### src/rtl/ahb_lite_cmd_mst.sv
// ahb_lite_cmd_mst: valid/ready commands to pipelined AHB-Lite single transfers.
// Optional: define AHB_LITE_CMD_MST_ALIGN_CHK_EN to retire misaligned commands as errors.
module ahb_lite_cmd_mst #(
  parameter logic [2:0] HPROT_HI    = 3'b001,
  parameter bit         ERR_REISSUE = 1'b1
) (
  input  logic        HCLK,
  input  logic        HRESET,
  input  logic        cmd_valid,
  output logic        cmd_ready,
  input  logic        cmd_write,
  input  logic [31:0] cmd_addr,
  input  logic [2:0]  cmd_size,
  input  logic [63:0] cmd_wdata,
  input  logic        cmd_data,
  output logic        rsp_valid,
  output logic        rsp_write,
  output logic        rsp_err,
  output logic [63:0] rsp_rdata,
  output logic [31:0] txn_cnt,
  output logic        HSEL,
  output logic [31:0] HADDR,
  output logic [1:0]  HTRANS,
  output logic        HWRITE,
  output logic [2:0]  HSIZE,
  output logic [2:0]  HBURST,
  output logic [3:0]  HPROT,
  output logic [63:0] HWDATA,
  input  logic        HREADY,
  input  logic        HRESP,
  input  logic [63:0] HRDATA
);

  typedef struct packed {
    logic        valid;
    logic        write;
    logic [31:0] addr;
    logic [2:0]  size;
    logic        data;
    logic [63:0] wdata;
    logic        bypass;
  } slot_t;

  typedef enum logic {
    ST_RUN,
    ST_CANCEL
  } state_t;

  state_t      state_q, state_d;
  slot_t       a_q, a_d;
  slot_t       d_q, d_d;
  slot_t       cmd_slot;
  logic        rsp_valid_q, rsp_valid_d;
  logic        rsp_write_q, rsp_write_d;
  logic        rsp_err_q, rsp_err_d;
  logic [63:0] rsp_rdata_q, rsp_rdata_d;
  logic [31:0] txn_cnt_q, txn_cnt_d;
  logic        cancel;
  logic        accept;
  logic        misalign;
  logic        retire_err;

  assign cancel    = (state_q == ST_CANCEL);
  assign cmd_ready = ~HRESET & ~cancel & (~a_q.valid | HREADY);
  assign accept    = cmd_valid & cmd_ready;

  // Misaligned commands become bus-less error entries when checking is built in
  always_comb begin
`ifdef AHB_LITE_CMD_MST_ALIGN_CHK_EN
    misalign = |(cmd_addr & ((32'd1 << cmd_size) - 32'd1));
`else
    misalign = 1'b0;
`endif
  end

  assign cmd_slot = '{
    valid:  1'b1,
    write:  cmd_write,
    addr:   cmd_addr,
    size:   cmd_size,
    data:   cmd_data,
    wdata:  cmd_wdata,
    bypass: misalign
  };

  // A cancelled data phase and bypass entries always retire as errors
  assign retire_err = HRESP | d_q.bypass | cancel;

  // Pipeline advance, error cancel sequencing and response generation
  always_comb begin
    state_d     = state_q;
    a_d         = a_q;
    d_d         = d_q;
    rsp_valid_d = 1'b0;
    rsp_write_d = 1'b0;
    rsp_err_d   = 1'b0;
    rsp_rdata_d = '0;
    txn_cnt_d   = txn_cnt_q;
    if (d_q.valid && HREADY) begin
      rsp_valid_d = 1'b1;
      rsp_write_d = d_q.write;
      rsp_err_d   = retire_err;
      if (!d_q.write && !retire_err) begin
        rsp_rdata_d = HRDATA;
      end
      txn_cnt_d   = txn_cnt_q + 32'd1;
    end
    unique case (state_q)
      ST_RUN: begin
        if (HREADY) begin
          d_d = a_q;
          a_d = accept ? cmd_slot : '0;
        end else begin
          if (d_q.valid && HRESP) begin
            state_d = ST_CANCEL;
          end
          if (accept) begin
            a_d = cmd_slot;
          end
        end
      end
      ST_CANCEL: begin
        if (HREADY) begin
          state_d = ST_RUN;
          d_d     = '0;
          if (!ERR_REISSUE && a_q.valid) begin
            a_d.bypass = 1'b1;
          end
        end
      end
      default: state_d = ST_RUN;
    endcase
  end

  // State register; reset drops everything in flight
  always_ff @(posedge HCLK or posedge HRESET) begin
    if (HRESET) begin
      state_q     <= ST_RUN;
      a_q         <= '0;
      d_q         <= '0;
      rsp_valid_q <= 1'b0;
      rsp_write_q <= 1'b0;
      rsp_err_q   <= 1'b0;
      rsp_rdata_q <= '0;
      txn_cnt_q   <= '0;
    end else begin
      state_q     <= state_d;
      a_q         <= a_d;
      d_q         <= d_d;
      rsp_valid_q <= rsp_valid_d;
      rsp_write_q <= rsp_write_d;
      rsp_err_q   <= rsp_err_d;
      rsp_rdata_q <= rsp_rdata_d;
      txn_cnt_q   <= txn_cnt_d;
    end
  end

  assign HTRANS    = (a_q.valid & ~cancel & ~a_q.bypass) ? 2'b10 : 2'b00;
  assign HSEL      = HTRANS[1];
  assign HADDR     = a_q.addr;
  assign HWRITE    = a_q.write;
  assign HSIZE     = a_q.size;
  assign HBURST    = 3'b000;
  assign HPROT     = {HPROT_HI, a_q.data};
  assign HWDATA    = d_q.wdata;
  assign rsp_valid = rsp_valid_q;
  assign rsp_write = rsp_write_q;
  assign rsp_err   = rsp_err_q;
  assign rsp_rdata = rsp_rdata_q;
  assign txn_cnt   = txn_cnt_q;

endmodule

### config.mk
export PLATFORM = ihp-sg13g2
export DESIGN_NAME = ahb_lite_cmd_mst
export DESIGN_NICKNAME = d
export VERILOG_FILES = /design/src/rtl/ahb_lite_cmd_mst.sv
export SDC_FILE = /design/constraint.sdc
export NUM_CORES = 1
export LEC_CHECK = 0
export ABC_AREA = 1
export BUFFER_PORTS_ARGS = -buffer_cell sg13g2_buf_1
export CORE_ASPECT_RATIO = 0.6
export CORE_MARGIN = 20
export CORE_UTILIZATION = 41
export DETAILED_ROUTE_END_ITERATION = 6
export MAX_ROUTING_LAYER = Metal4
export PLACE_DENSITY = 0.78
export SLEW_MARGIN = 5
export SYNTH_ARGS = -nofsm -noshare
export SYNTH_HDL_FRONTEND = slang
export SYNTH_SLANG_ARGS = --single-unit
### constraint.sdc
create_clock -name HCLK -period 6.3 [get_ports HCLK]
set_input_delay 0.315 -clock HCLK [delete_from_list [all_inputs] [get_ports HCLK]]
set_output_delay 0.315 -clock HCLK [all_outputs]
set_load 0.02 [all_outputs]
==> metrics.txt, run 1 <==
Rel. slew slack=85.0%; # Taps=0; worst reg2reg path startpoint=cancel; crit path kind=input port to primary output; Worst path most repeated cell=buf_1; crit path from=HRESET; Pleak=1560 nW; Yosys warnings=1; Fin. Hold Viols=0; Hold Crit Start=HRDATA[61]; register area=0.0131 sq mm; post-synthesis average cell area=17.6 sq um; TritonCTS clock tree=built; most frequent cells in the layout=494 x buf_1, 268 x dfrbpq_1, 192 x inv_1; CP Launch Type=input port; post-synthesis register bit count=roughly 270; initial antenna violation count=0; Seq pwr share=around 56%; post-CTS setup buffers=0; Synth area leader=dfrbpq_1; Largest stage delay, worst path=0.20 ns; Critical Path AT=between 1.5 and 2 ns; Clock transition at path regs=~0.02 ns; routed wire length=44800 um; global-route wire length before repair=66500 um; WL/cell=just under 30 um; DP Cell Count=around 1500; Finished Core Util=51.8%; top fanout value on the critical path=8; slowest CP cell=buf_1; worst-case clock buffer depth=3; sequential-to-total area share from yosys stat=between 60% and 70%; std cell rows=44; Die Width=324 um; Syn Std Cell Area=approximately 0.020 sq mm; initial drt markers=390; Die H=210 um; setup slack at placement=between 4 and 5 ns; Buffers on Ports=~370; Die Area=0.0680 sq mm; Multi-input gate area=between 0.004 and 0.005 sq mm; CTS Hold Buffers Added=0; Congestion Overflow GR=0; ant diodes=0; Unique masters post-synth=25; post-route worst setup slack=about 4.4 ns; cts repair resizes=0; vias per inst=5.43; RSZ-0062 raised after global routing=false; worst path buffer plus inverter count=7; ANT nets after route=0; worst skew pair latency=approximately 0.26 ns; most common cell after layout, fill and taps aside=buf_1; total of max-cap violations=0; FMAX=0.518 GHz; outcome=finished, final reports clean; total track usage=a little under an eighth; final setup TNS=0 ns; post-synth top area share=between 60% and 70%; main flop type after synthesis=dfrbpq_1; Final Cycle Share=a little under a third; VDD IR-drop max=approximately 3.6 mV; Final nets=approximately 1700; crit-path cells=buf_1, inv_1, nand2b_1, a21oi_1, buf_1, buf_1, buf_1, buf_1, buf_1; Worst Tran Pin Value=between 0.3 and 0.4 ns; minimum clock period=roughly 1.9 ns; clock share of power=a little over a third; CP delay by family, top=buffers and inverters; number of global-route vias before repair=8914; setup slack, reg-to-reg=about 4.5 ns; CTS sink cnt=268; Comb power frac=about 8%; largest net degree at the start of global routing=9; CTS root buf=buf_16; Int Power=~3.7 mW; PwrDens=about 190 mW/mm^2; Setup crit end kind=primary output; share of layout cells above drive strength 1=between 3 and 4%; Vias=roughly 8000; fillers=approximately 2600; top cells by area, synth=dfrbpq_1 66%, o21ai_1 7.7%, buf_1 6.0%; Net Sw Frac=roughly 18%; number of remaining DRC errors=0; Post-Synthesis Cells=roughly 1100; CTS Buf Count=43; I/O Pins=between 300 and 400; CTS H-tree depth=3; count of pins over their slew limit=0; Sw Pwr=just over 0.8 mW; core area=around 0.047 sq mm; Initial DRT Pass Iterations=4; pins over their fanout limit=0; Final HPWL DP=around 37000 um; Initial Util=42.0%; non-filler cells, final=around 1500; Final Total Pwr=around 4.6 mW; final setup vio count=0; Area growth syn-to-layout=23.5%; GP Congestion=0.779; worst hold-check path type=input port to flip-flop; clock skew=0.00675 ns; Critical Path RT=approximately 6.0 ns
worst register-to-register path: stages, from the launching register on:
cell and delay [ns]:
dfrbpq_1 0.22, nor2_1 0.15, inv_1 0.18, nand2_1 0.25, inv_1 0.20, buf_1 0.20
buf_1 0.18, buf_1 0.20, nand2_1 0.08, o21ai_1 0.05
flip-flops by register name (all words and copies together), names as in the netlist:
name / flops
HWRITE: 1
rsp_rdata: 64
HWDATA: 64
HSIZE: 3
rsp_write: 1
a_q: 65
rsp_err: 1
HPROT: 1
txn_cnt: 32
HADDR: 32
cancel: 1
rsp_valid: 1
d_q: 2
per-layer routing:
layer	GRT usage (%)	up-vias	wire length, um
Metal2	19.7	3719	23300
Metal1	-	4390	-
Metal5	-	-	0
Metal4	0	0	300
Metal3	14.5	86	21200
synth_stat cells, types with 2 or more instances:
cell type  instances
a21oi_1           12
buf_1            163
inv_1            192
nand2_1          129
nor2b_1            8
o21ai_1          167
xor2_1             7
dfrbpq_1         268
nand2b_1           2
and3_1             2
nor3_1            67
buf_4              2
nand3_1           63
nor2_1            22
nor3_2             2
xnor2_1           10
path summary, 6_finish.rpt:
path,end,cells after the start
max,cmd_ready,9
min,rsp_rdata[61],3
max reg2reg,HADDR[28],9
min reg2reg,txn_cnt[31],1
max in group asynchronous,HWDATA[29],7
min in group asynchronous,rsp_rdata[11],2
power groups by stage:
stage | clock network (mW) | logic (mW) | registers, mW
final | 1.65 | 0.366 | 2.55
after detailed placement | 0 | 0.369 | 2.56
after CTS | 1.66 | 0.371 | 2.55
after global routing | 1.73 | 0.406 | 2.56
after global placement | 0 | 0.362 | 2.56
after floorplan | 0 | 0.222 | 2.60
logic make-up after synthesis:
group                     share of synthesized area (%)
and+or+nand+nor                                    12.5
DFF                                                66.4
buffers and inverters                              11.5
AOI/OAI and AO/OA                                  8.27
muxes                                            0.0917
xor gates and xnor gates                           1.25
other                                            0.0734
through the flow:
step	hold WS, ns	area (sq um)
global route	0.170	24400
CTS	0.166	24400
finish	0.202	24400
global placement	0.269	22200
floorplan	0.266	19800
detailed placement	0.272	22200
area by class of cell:
cell class | instances | area share [%]
flip-flops and latches | 268 | 53.8
tie cells | 7 | 0.208
repair buffers | 494 | 14.7
inverters | 193 | 4.32
multi-input cells | 497 | 17.9
clock inverters | 1 | 0.0446
clock buffers | 49 | 9.10
(Power assumes the default switching activity.)
==> run 2, diff against run 1 <==
--- a/config.mk
+++ b/config.mk
@@ -5,14 +5,14 @@
 export SDC_FILE = /design/constraint.sdc
 export NUM_CORES = 1
 export LEC_CHECK = 0
-export ABC_AREA = 1
+export ABC_AREA = 0
 export BUFFER_PORTS_ARGS = -buffer_cell sg13g2_buf_1
 export CORE_ASPECT_RATIO = 0.6
 export CORE_MARGIN = 20
 export CORE_UTILIZATION = 41
 export DETAILED_ROUTE_END_ITERATION = 6
 export MAX_ROUTING_LAYER = Metal4
-export PLACE_DENSITY = 0.78
+export PLACE_DENSITY = 0.81
 export SLEW_MARGIN = 5
 export SYNTH_ARGS = -nofsm -noshare
 export SYNTH_HDL_FRONTEND = slang
==> constraint.sdc (replaced) <==
create_clock -name HCLK -period 1.7 [get_ports HCLK]
set_input_delay 0.085 -clock HCLK [delete_from_list [all_inputs] [get_ports HCLK]]
set_output_delay 0.085 -clock HCLK [all_outputs]
set_load 0.02 [all_outputs]
==> run 2 against run 1 <==
Total power grew to 3.8 times the previous value. Synthesized cell count is 8.1% lower. Largest cell class unchanged. Clock-buffer cell count stayed put. Critical endpoint is now a_q[1]. Via count is 8.3% higher. Flip-flop and latch count stayed put. Critical path depth is 3 lower.
==> metrics.txt, run 2 <==
outcome=finished, final reports clean; Yosys warnings=1; Sw Pwr=~3.2 mW; PwrDens=between 600 and 700 mW/mm^2; main combinational cell family by area after synthesis=simple AND/OR/NAND/NOR gates; Net Sw Frac=a little under a fifth; std cell rows=between 40 and 50; total of max-cap violations=0; Unique masters post-synth=28; Final HPWL DP=36200 um; Setup crit end kind=flip-flop; share of layout cells above drive strength 1=under 10%; total track usage=around 13%; VDD IR-drop max=between 6 and 7 mV; Worst Reg-to-Reg Cells=6; Die Area=between 0.06 and 0.07 sq mm; post-synthesis average cell area=between 15 and 20 sq um; CP delay by family, top=buffers and inverters; final setup TNS=0 ns; initial antenna violation count=0; slowest CP cell=dfrbpq_1; mux cell area share after synthesis=5.92%; crit path kind=flip-flop to flip-flop; ANT nets after route=0; most frequent cells in the layout=500 x buf_1, 268 x dfrbpq_1, 150 x dlygate4sd3_1; setup slack, reg-to-reg=around 0.31 ns; count of pins over their slew limit=0; post-synthesis register bit count=approximately 270; Final Cycle Share=82.0%; most common cell after layout, fill and taps aside=buf_1; Initial Util=between 40% and 50%; CP Launch Type=flip-flop; worst path buffer plus inverter count=3; Post-synth top cells=268 x dfrbpq_1, 154 x buf_1, 109 x nand3_1; Critical Path AT=between 1.5 and 2 ns; Critical Path RT=around 1.8 ns; # Taps=0; global-route wire length before repair=~74000 um; Worst Tran Pin Value=0.261 ns; core area=around 0.048 sq mm; crit-path cells=nor3_1, nand2_1, buf_8, buf_1, buf_1, o21ai_1; post-CTS setup buffers=0; Largest stage delay, worst path=0.27 ns; Fin. Hold Viols=0; Compound-Gate Fraction of Synth Area=roughly 4.6%; I/O Pins=380; area share of xor/xnor cells in the synthesized design=roughly 2.3%; Int Power=~14 mW; RSZ-0062 raised after global routing=false; Comb power frac=between 10 and 15%; CTS H-tree depth=3; Die H=about 210 um; vias per inst=~5.6; Synth area leader=dfrbpq_1; Seq pwr share=54.8%; number of global-route vias before repair=around 9400; GP Congestion=slightly below 0.8; top cells by area, synth=dfrbpq_1 65%, mux2_1 5.9%, buf_1 5.5%; largest net degree at the start of global routing=9; CTS sink cnt=~270; Congestion Overflow GR=0; number of remaining DRC errors=0; Hold Crit Start=HRDATA[3]; main flop type after synthesis=dfrbpq_1; Syn Std Cell Area=0.0202 sq mm; Initial DRT Pass Iterations=4; Vias=8875; WHS Path Cells=2; CTS Buf Count=43; Die Width=around 330 um; TritonCTS clock tree=built; Clock transition at path regs=0.03 ns; Pleak=1500 nW; initial drt markers=between 400 and 500; most common cell in the netlist=dfrbpq_1; simple-gate share of the synthesized area=between 10% and 20%; top fanout value on the critical path=8; ant diodes=0; worst hold-check path type=input port to flip-flop; fillers=approximately 2300; final setup vio count=0; worst-case clock buffer depth=3; setup slack at placement=0.257 ns; Area growth syn-to-layout=36.1%; WL/cell=between 30 and 40 um; Biggest register=a_q; sequential-to-total area share from yosys stat=between 60% and 70%; Post-Synthesis Cells=1034; Final nets=roughly 1800; routed wire length=between 50000 and 60000 um; clock skew=around 0.0085 ns; Buffers on Ports=372; minimum clock period=around 1.4 ns; Worst path most repeated cell=buf_1; FMAX=slightly above 0.7 GHz; post-route worst setup slack=between 0.3 and 0.4 ns; WHS Endpoint=rsp_rdata[3]; RR Endpoint=a_q[1]; clock share of power=between 30% and 40%; Rel. slew slack=between 80% and 90%; worst skew pair latency=between 0.2 and 0.3 ns; post-synth top area share=between 60% and 70%; CTS root buf=buf_16; pins over their fanout limit=0; worst reg2reg path startpoint=cancel; max reg flops=65
-- run 2: cell types whose count changed after synthesis, moves of 46 or more --
cell | previous run | this run
inv_1 | 192 | 108
nand2_1 | 129 | 15
nor2b_1 | 8 | 67
and2_1 | 1 | 68
mux2_1 | 1 | 66
nand3_1 | 63 | 109
o21ai_1 | 167 | 101
nor3_1 | 67 | 3
-- run 2: worst register-to-register path, stage by stage (launching register included) --
cell      delay (ns)
dfrbpq_1        0.27
nor3_1          0.19
nand2_1         0.21
buf_8           0.14
buf_1           0.15
buf_1           0.17
o21ai_1         0.13
-- run 2: kinds of logic (layout without fill, tap and decap cells) --
family                    Yosys count  count (layout)
AOI/OAI and AO/OA                 102             102
buffers and inverters             276             824
and+or+nand+nor                   288             288
xor gates and xnor gates           32              32
other                               2               7
muxes                              66              66
DFF                               268             268
-- run 2: how the worst max path moves through the flow --
| stage | from | end | slack (ns) | cells past startpoint |
|---|---|---|---|---|
| 2_1_floorplan | HRESET | HADDR[0] | 0.23 | 1 |
| 3_3_place_gp | HREADY | txn_cnt[12] | 0.29 | 8 |
| 3_5_place_dp | HREADY | txn_cnt[12] | 0.26 | 8 |
| 4_1_cts | d_q[102] | txn_cnt[12] | 0.31 | 7 |
| 5_1_grt | d_q[102] | txn_cnt[12] | 0.15 | 7 |
| 6_report | cancel | a_q[1] | 0.31 | 6 |
-- run 2: final cells by class --
cell class / instances / area, sq um / share of cell area (%)
Multi-Input combinational cell: 488 / 5220 / 19.0
Tie cell: 7 / 50.8 / 0.185
Clock inverter: 1 / 10.9 / 0.0396
Inverter: 108 / 593 / 2.16
Timing Repair Buffer: 666 / 6300 / 22.9
Clock buffer: 49 / 2220 / 8.08
Sequential cell: 268 / 13100 / 47.7
-- run 2: power by group through the flow --
stage               Sequential [mW]  Clock (mW)  Combinational (mW)
CTS                            9.59        6.20                1.76
global placement               9.63           0                1.50
global route                   9.64        6.46                1.92
finish                         9.59        6.16                1.77
detailed placement             9.65           0                1.53
floorplan                      9.65           0               0.964
-- run 2: repair_timing --
action / CTS / global route
endpoints found under the hold margin: 150 / 0
resized for setup: 0 / 0
hold buffers: 150 / 0
-- run 2: layer usage --
metal	global-route usage (%)	routed length, um	share of wire [%]	vias up
Metal1	-	-	-	4525
Metal2	23.5	27600	55	4199
Metal4	0.106	938	1.9	0
Metal5	-	0	0	-
Metal3	14.6	21800	43	151
-- run 2: through the flow --
step	util, %	cell area, sq um	instances	power (mW)	hold WS [ns]
2_1_floorplan	-	20300	1039	10.6	0.172
3_3_place_gp	48.0	22800	1386	11.1	0.230
3_5_place_dp	48.0	22800	1387	11.2	0.232
4_1_cts	57.8	27500	1587	17.5	0.00144
5_1_grt	57.8	27500	1587	18.0	0.00772
6_report	57.8	27500	1587	17.5	0.0120
==> run 3, diff against run 2 <==
--- a/config.mk
+++ b/config.mk
@@ -5,14 +5,14 @@
 export SDC_FILE = /design/constraint.sdc
 export NUM_CORES = 1
 export LEC_CHECK = 0
-export ABC_AREA = 0
+export ABC_AREA = 1
 export BUFFER_PORTS_ARGS = -buffer_cell sg13g2_buf_1
 export CORE_ASPECT_RATIO = 0.6
 export CORE_MARGIN = 20
 export CORE_UTILIZATION = 41
 export DETAILED_ROUTE_END_ITERATION = 6
 export MAX_ROUTING_LAYER = Metal4
-export PLACE_DENSITY = 0.81
+export PLACE_DENSITY = 0.78
 export SLEW_MARGIN = 5
 export SYNTH_ARGS = -nofsm -noshare
 export SYNTH_HDL_FRONTEND = slang
==> constraint.sdc (replaced) <==
create_clock -name HCLK -period 1.4 [get_ports HCLK]
set_input_delay 0.07 -clock HCLK [delete_from_list [all_inputs] [get_ports HCLK]]
set_output_delay 0.07 -clock HCLK [all_outputs]
set_load 0.02 [all_outputs]
==> run 3 against run 2 <==
Largest cell class unchanged. Critical path depth rose by 3. Cell count rose by 8.1%. Core utilization rose by 0.74 points. Non-clock buffer count rose by 34. Wire length rose by 3.2%. Critical endpoint is now txn_cnt[28]. Sequential power rose by 19%. Maximum frequency rose by 5.9%. Final area rose by 0.26%. Sequential share of layout area fell by 0.12 points. Largest power group unchanged. Flip-flop and latch count did not move. First-iteration DRC count rose by 2.4%. Via count rose by 8.8%.
==> metrics.txt, run 3 (synthesis gave the netlist of run 1 again) <==
outcome=finished, final reports clean; largest net degree at the start of global routing=9; fillers=around 2300; Metal2 wire length=around 27000 um; VDD IR-drop max=around 11 mV; Finished Core Util=approximately 60%; Rel. slew slack=between 90% and 100%; Pleak=between 1000 and 1500 nW; number of remaining DRC errors=0; worst hold-check path type=input port to flip-flop; CP Launch Type=flip-flop; Hold Crit Start=HREADY; share of layout cells above drive strength 1=between 4 and 5%; Final Total Pwr=about 21 mW; WHS Path Cells=3; non-filler cells, final=between 1500 and 2000; Worst Tran Pin Value=about 0.25 ns; Final Cycle Share=between 90% and 100%; crit path kind=flip-flop to flip-flop; CTS H-tree depth=3; final setup vio count=0; most common cell after layout, fill and taps aside=buf_1; CTS sink cnt=268; Initial Util=between 40% and 50%; number of global-route vias before repair=between 10000 and 15000; Final HPWL DP=36800 um; PwrDens=760 mW/mm^2; Biggest register=a_q; Buffers on Ports=roughly 370; Die Area=around 0.068 sq mm; most frequent cells in the layout=514 x buf_1, 268 x dfrbpq_1, 191 x inv_1; WHS Endpoint=rsp_valid; Worst Reg-to-Reg Cells=9; Setup crit end kind=flip-flop; hold_ws=0.0279 ns; WL/cell=just over 30 um; pins over their fanout limit=0; count of pins over their slew limit=0; core area=~0.047 sq mm; final setup TNS=0 ns; ant diodes=0; Critical Path RT=roughly 1.5 ns; GP Congestion=0.789; worst reg2reg path startpoint=txn_cnt[6]; routed wire length=51900 um; routed wl Metal3=approximately 23000 um; top fanout value on the critical path=4; DP Cell Count=roughly 1500; Largest stage delay, worst path=0.20 ns; worst skew pair latency=0.26 ns; Final nets=between 1500 and 2000; initial drt markers=429; CP delay by family, top=simple AND/OR/NAND/NOR gates; global-route wire length before repair=about 77000 um; FMAX=about 0.76 GHz; # Taps=0; RR Endpoint=txn_cnt[28]; minimum clock period=between 1 and 1.5 ns; Critical Path AT=approximately 1.5 ns; I/O Pins=between 300 and 400; slowest CP cell=dfrbpq_1; RSZ-0062 raised after global routing=true; Area growth syn-to-layout=39.5%; max reg flops=65; initial antenna violation count=0; setup slack, reg-to-reg=between 0.08 and 0.09 ns; Congestion Overflow GR=0; worst path buffer plus inverter count=1; std cell rows=44; worst-case clock buffer depth=3; ANT nets after route=0; Vias=~9700; CTS Buf Count=43; Clock transition at path regs=roughly 0.020 ns; CTS root buf=buf_16; WL Metal4=approximately 2000 um; Fin. Hold Viols=0; Die H=between 200 and 250 um; Initial DRT Pass Iterations=4; Die Width=between 300 and 400 um; total track usage=13.4%; clock skew=roughly 0.0074 ns; total of max-cap violations=0; crit-path cells=nand2_1, nor2b_1, nand3_1, nor2b_2, nand3_1, nor3_2, buf_1, a21oi_1, nor2b_1; TritonCTS clock tree=built; vias per inst=about 5.6
run 3: changes by cell type in the layout (fill, tap and decap cells not counted), sizes merged, moves of 15 or more:
cell,previous run,this run
nor2b,68,9
mux2,66,1
and2,68,1
dlygate4sd3,150,165
inv,109,194
nand3,109,63
nand2,15,130
o21ai,101,167
nor3,4,69
buf,565,584
run 3: worst max-delay path by stage:
stage,depth (start not counted),from,endpoint,slack (ns)
floorplan,9,txn_cnt[0],txn_cnt[31],0.12
global placement,6,HRESET,HADDR[26],0.09
detailed placement,7,txn_cnt[19],txn_cnt[31],0.01
CTS,8,txn_cnt[19],txn_cnt[28],0.02
global route,8,txn_cnt[6],txn_cnt[31],0.003
finish,9,txn_cnt[6],txn_cnt[28],0.08
run 3: repair_timing:
action,4_1_cts,5_1_grt
endpoints found under the setup margin,0,8
setup buffers,0,4
hold buffers,165,0
gates resized for setup,0,3
endpoints found under the hold margin,165,0
run 3: routing by layer:
metal	vias up	global-route usage [%]	part of all wire [%]
Metal5	-	-	0
Metal4	0	0.374	3.8
Metal3	323	15.5	44
Metal2	4521	23.7	53
Metal1	4808	-	-
run 3: final cells by class:
type / instances / area [sq um] / share of cell area, %
sequential: 268 / 13100 / 47.6
timing repair buffer: 700 / 6710 / 24.3
multi-input combinational: 497 / 4380 / 15.9
clock buffer: 49 / 2220 / 8.05
inverter: 193 / 1090 / 3.93
tie: 7 / 50.8 / 0.184
clock inverter: 1 / 10.9 / 0.0395
run 3: report_power, final:
group / total [mW] / internal, mW / switching [mW]
Combinational: 2.10 / 0.824 / 1.28
Sequential: 11.4 / 11.2 / 0.196
Clock: 7.43 / 5.09 / 2.34
run 3: worst min-delay path, cell delays in order:
cell and delay (ns):
buf_1 0.08, nand2_2 0.06, inv_4 0.04
run 3: per-stage QoR:
stage / cell area (sq um) / setup slack (ns)
floorplan: 19800 / 0.119
finish: 27600 / 0.0848
global placement: 22600 / 0.0911
CTS: 27500 / 0.0152
detailed placement: 22600 / 0.0129
global route: 27600 / 0.00270
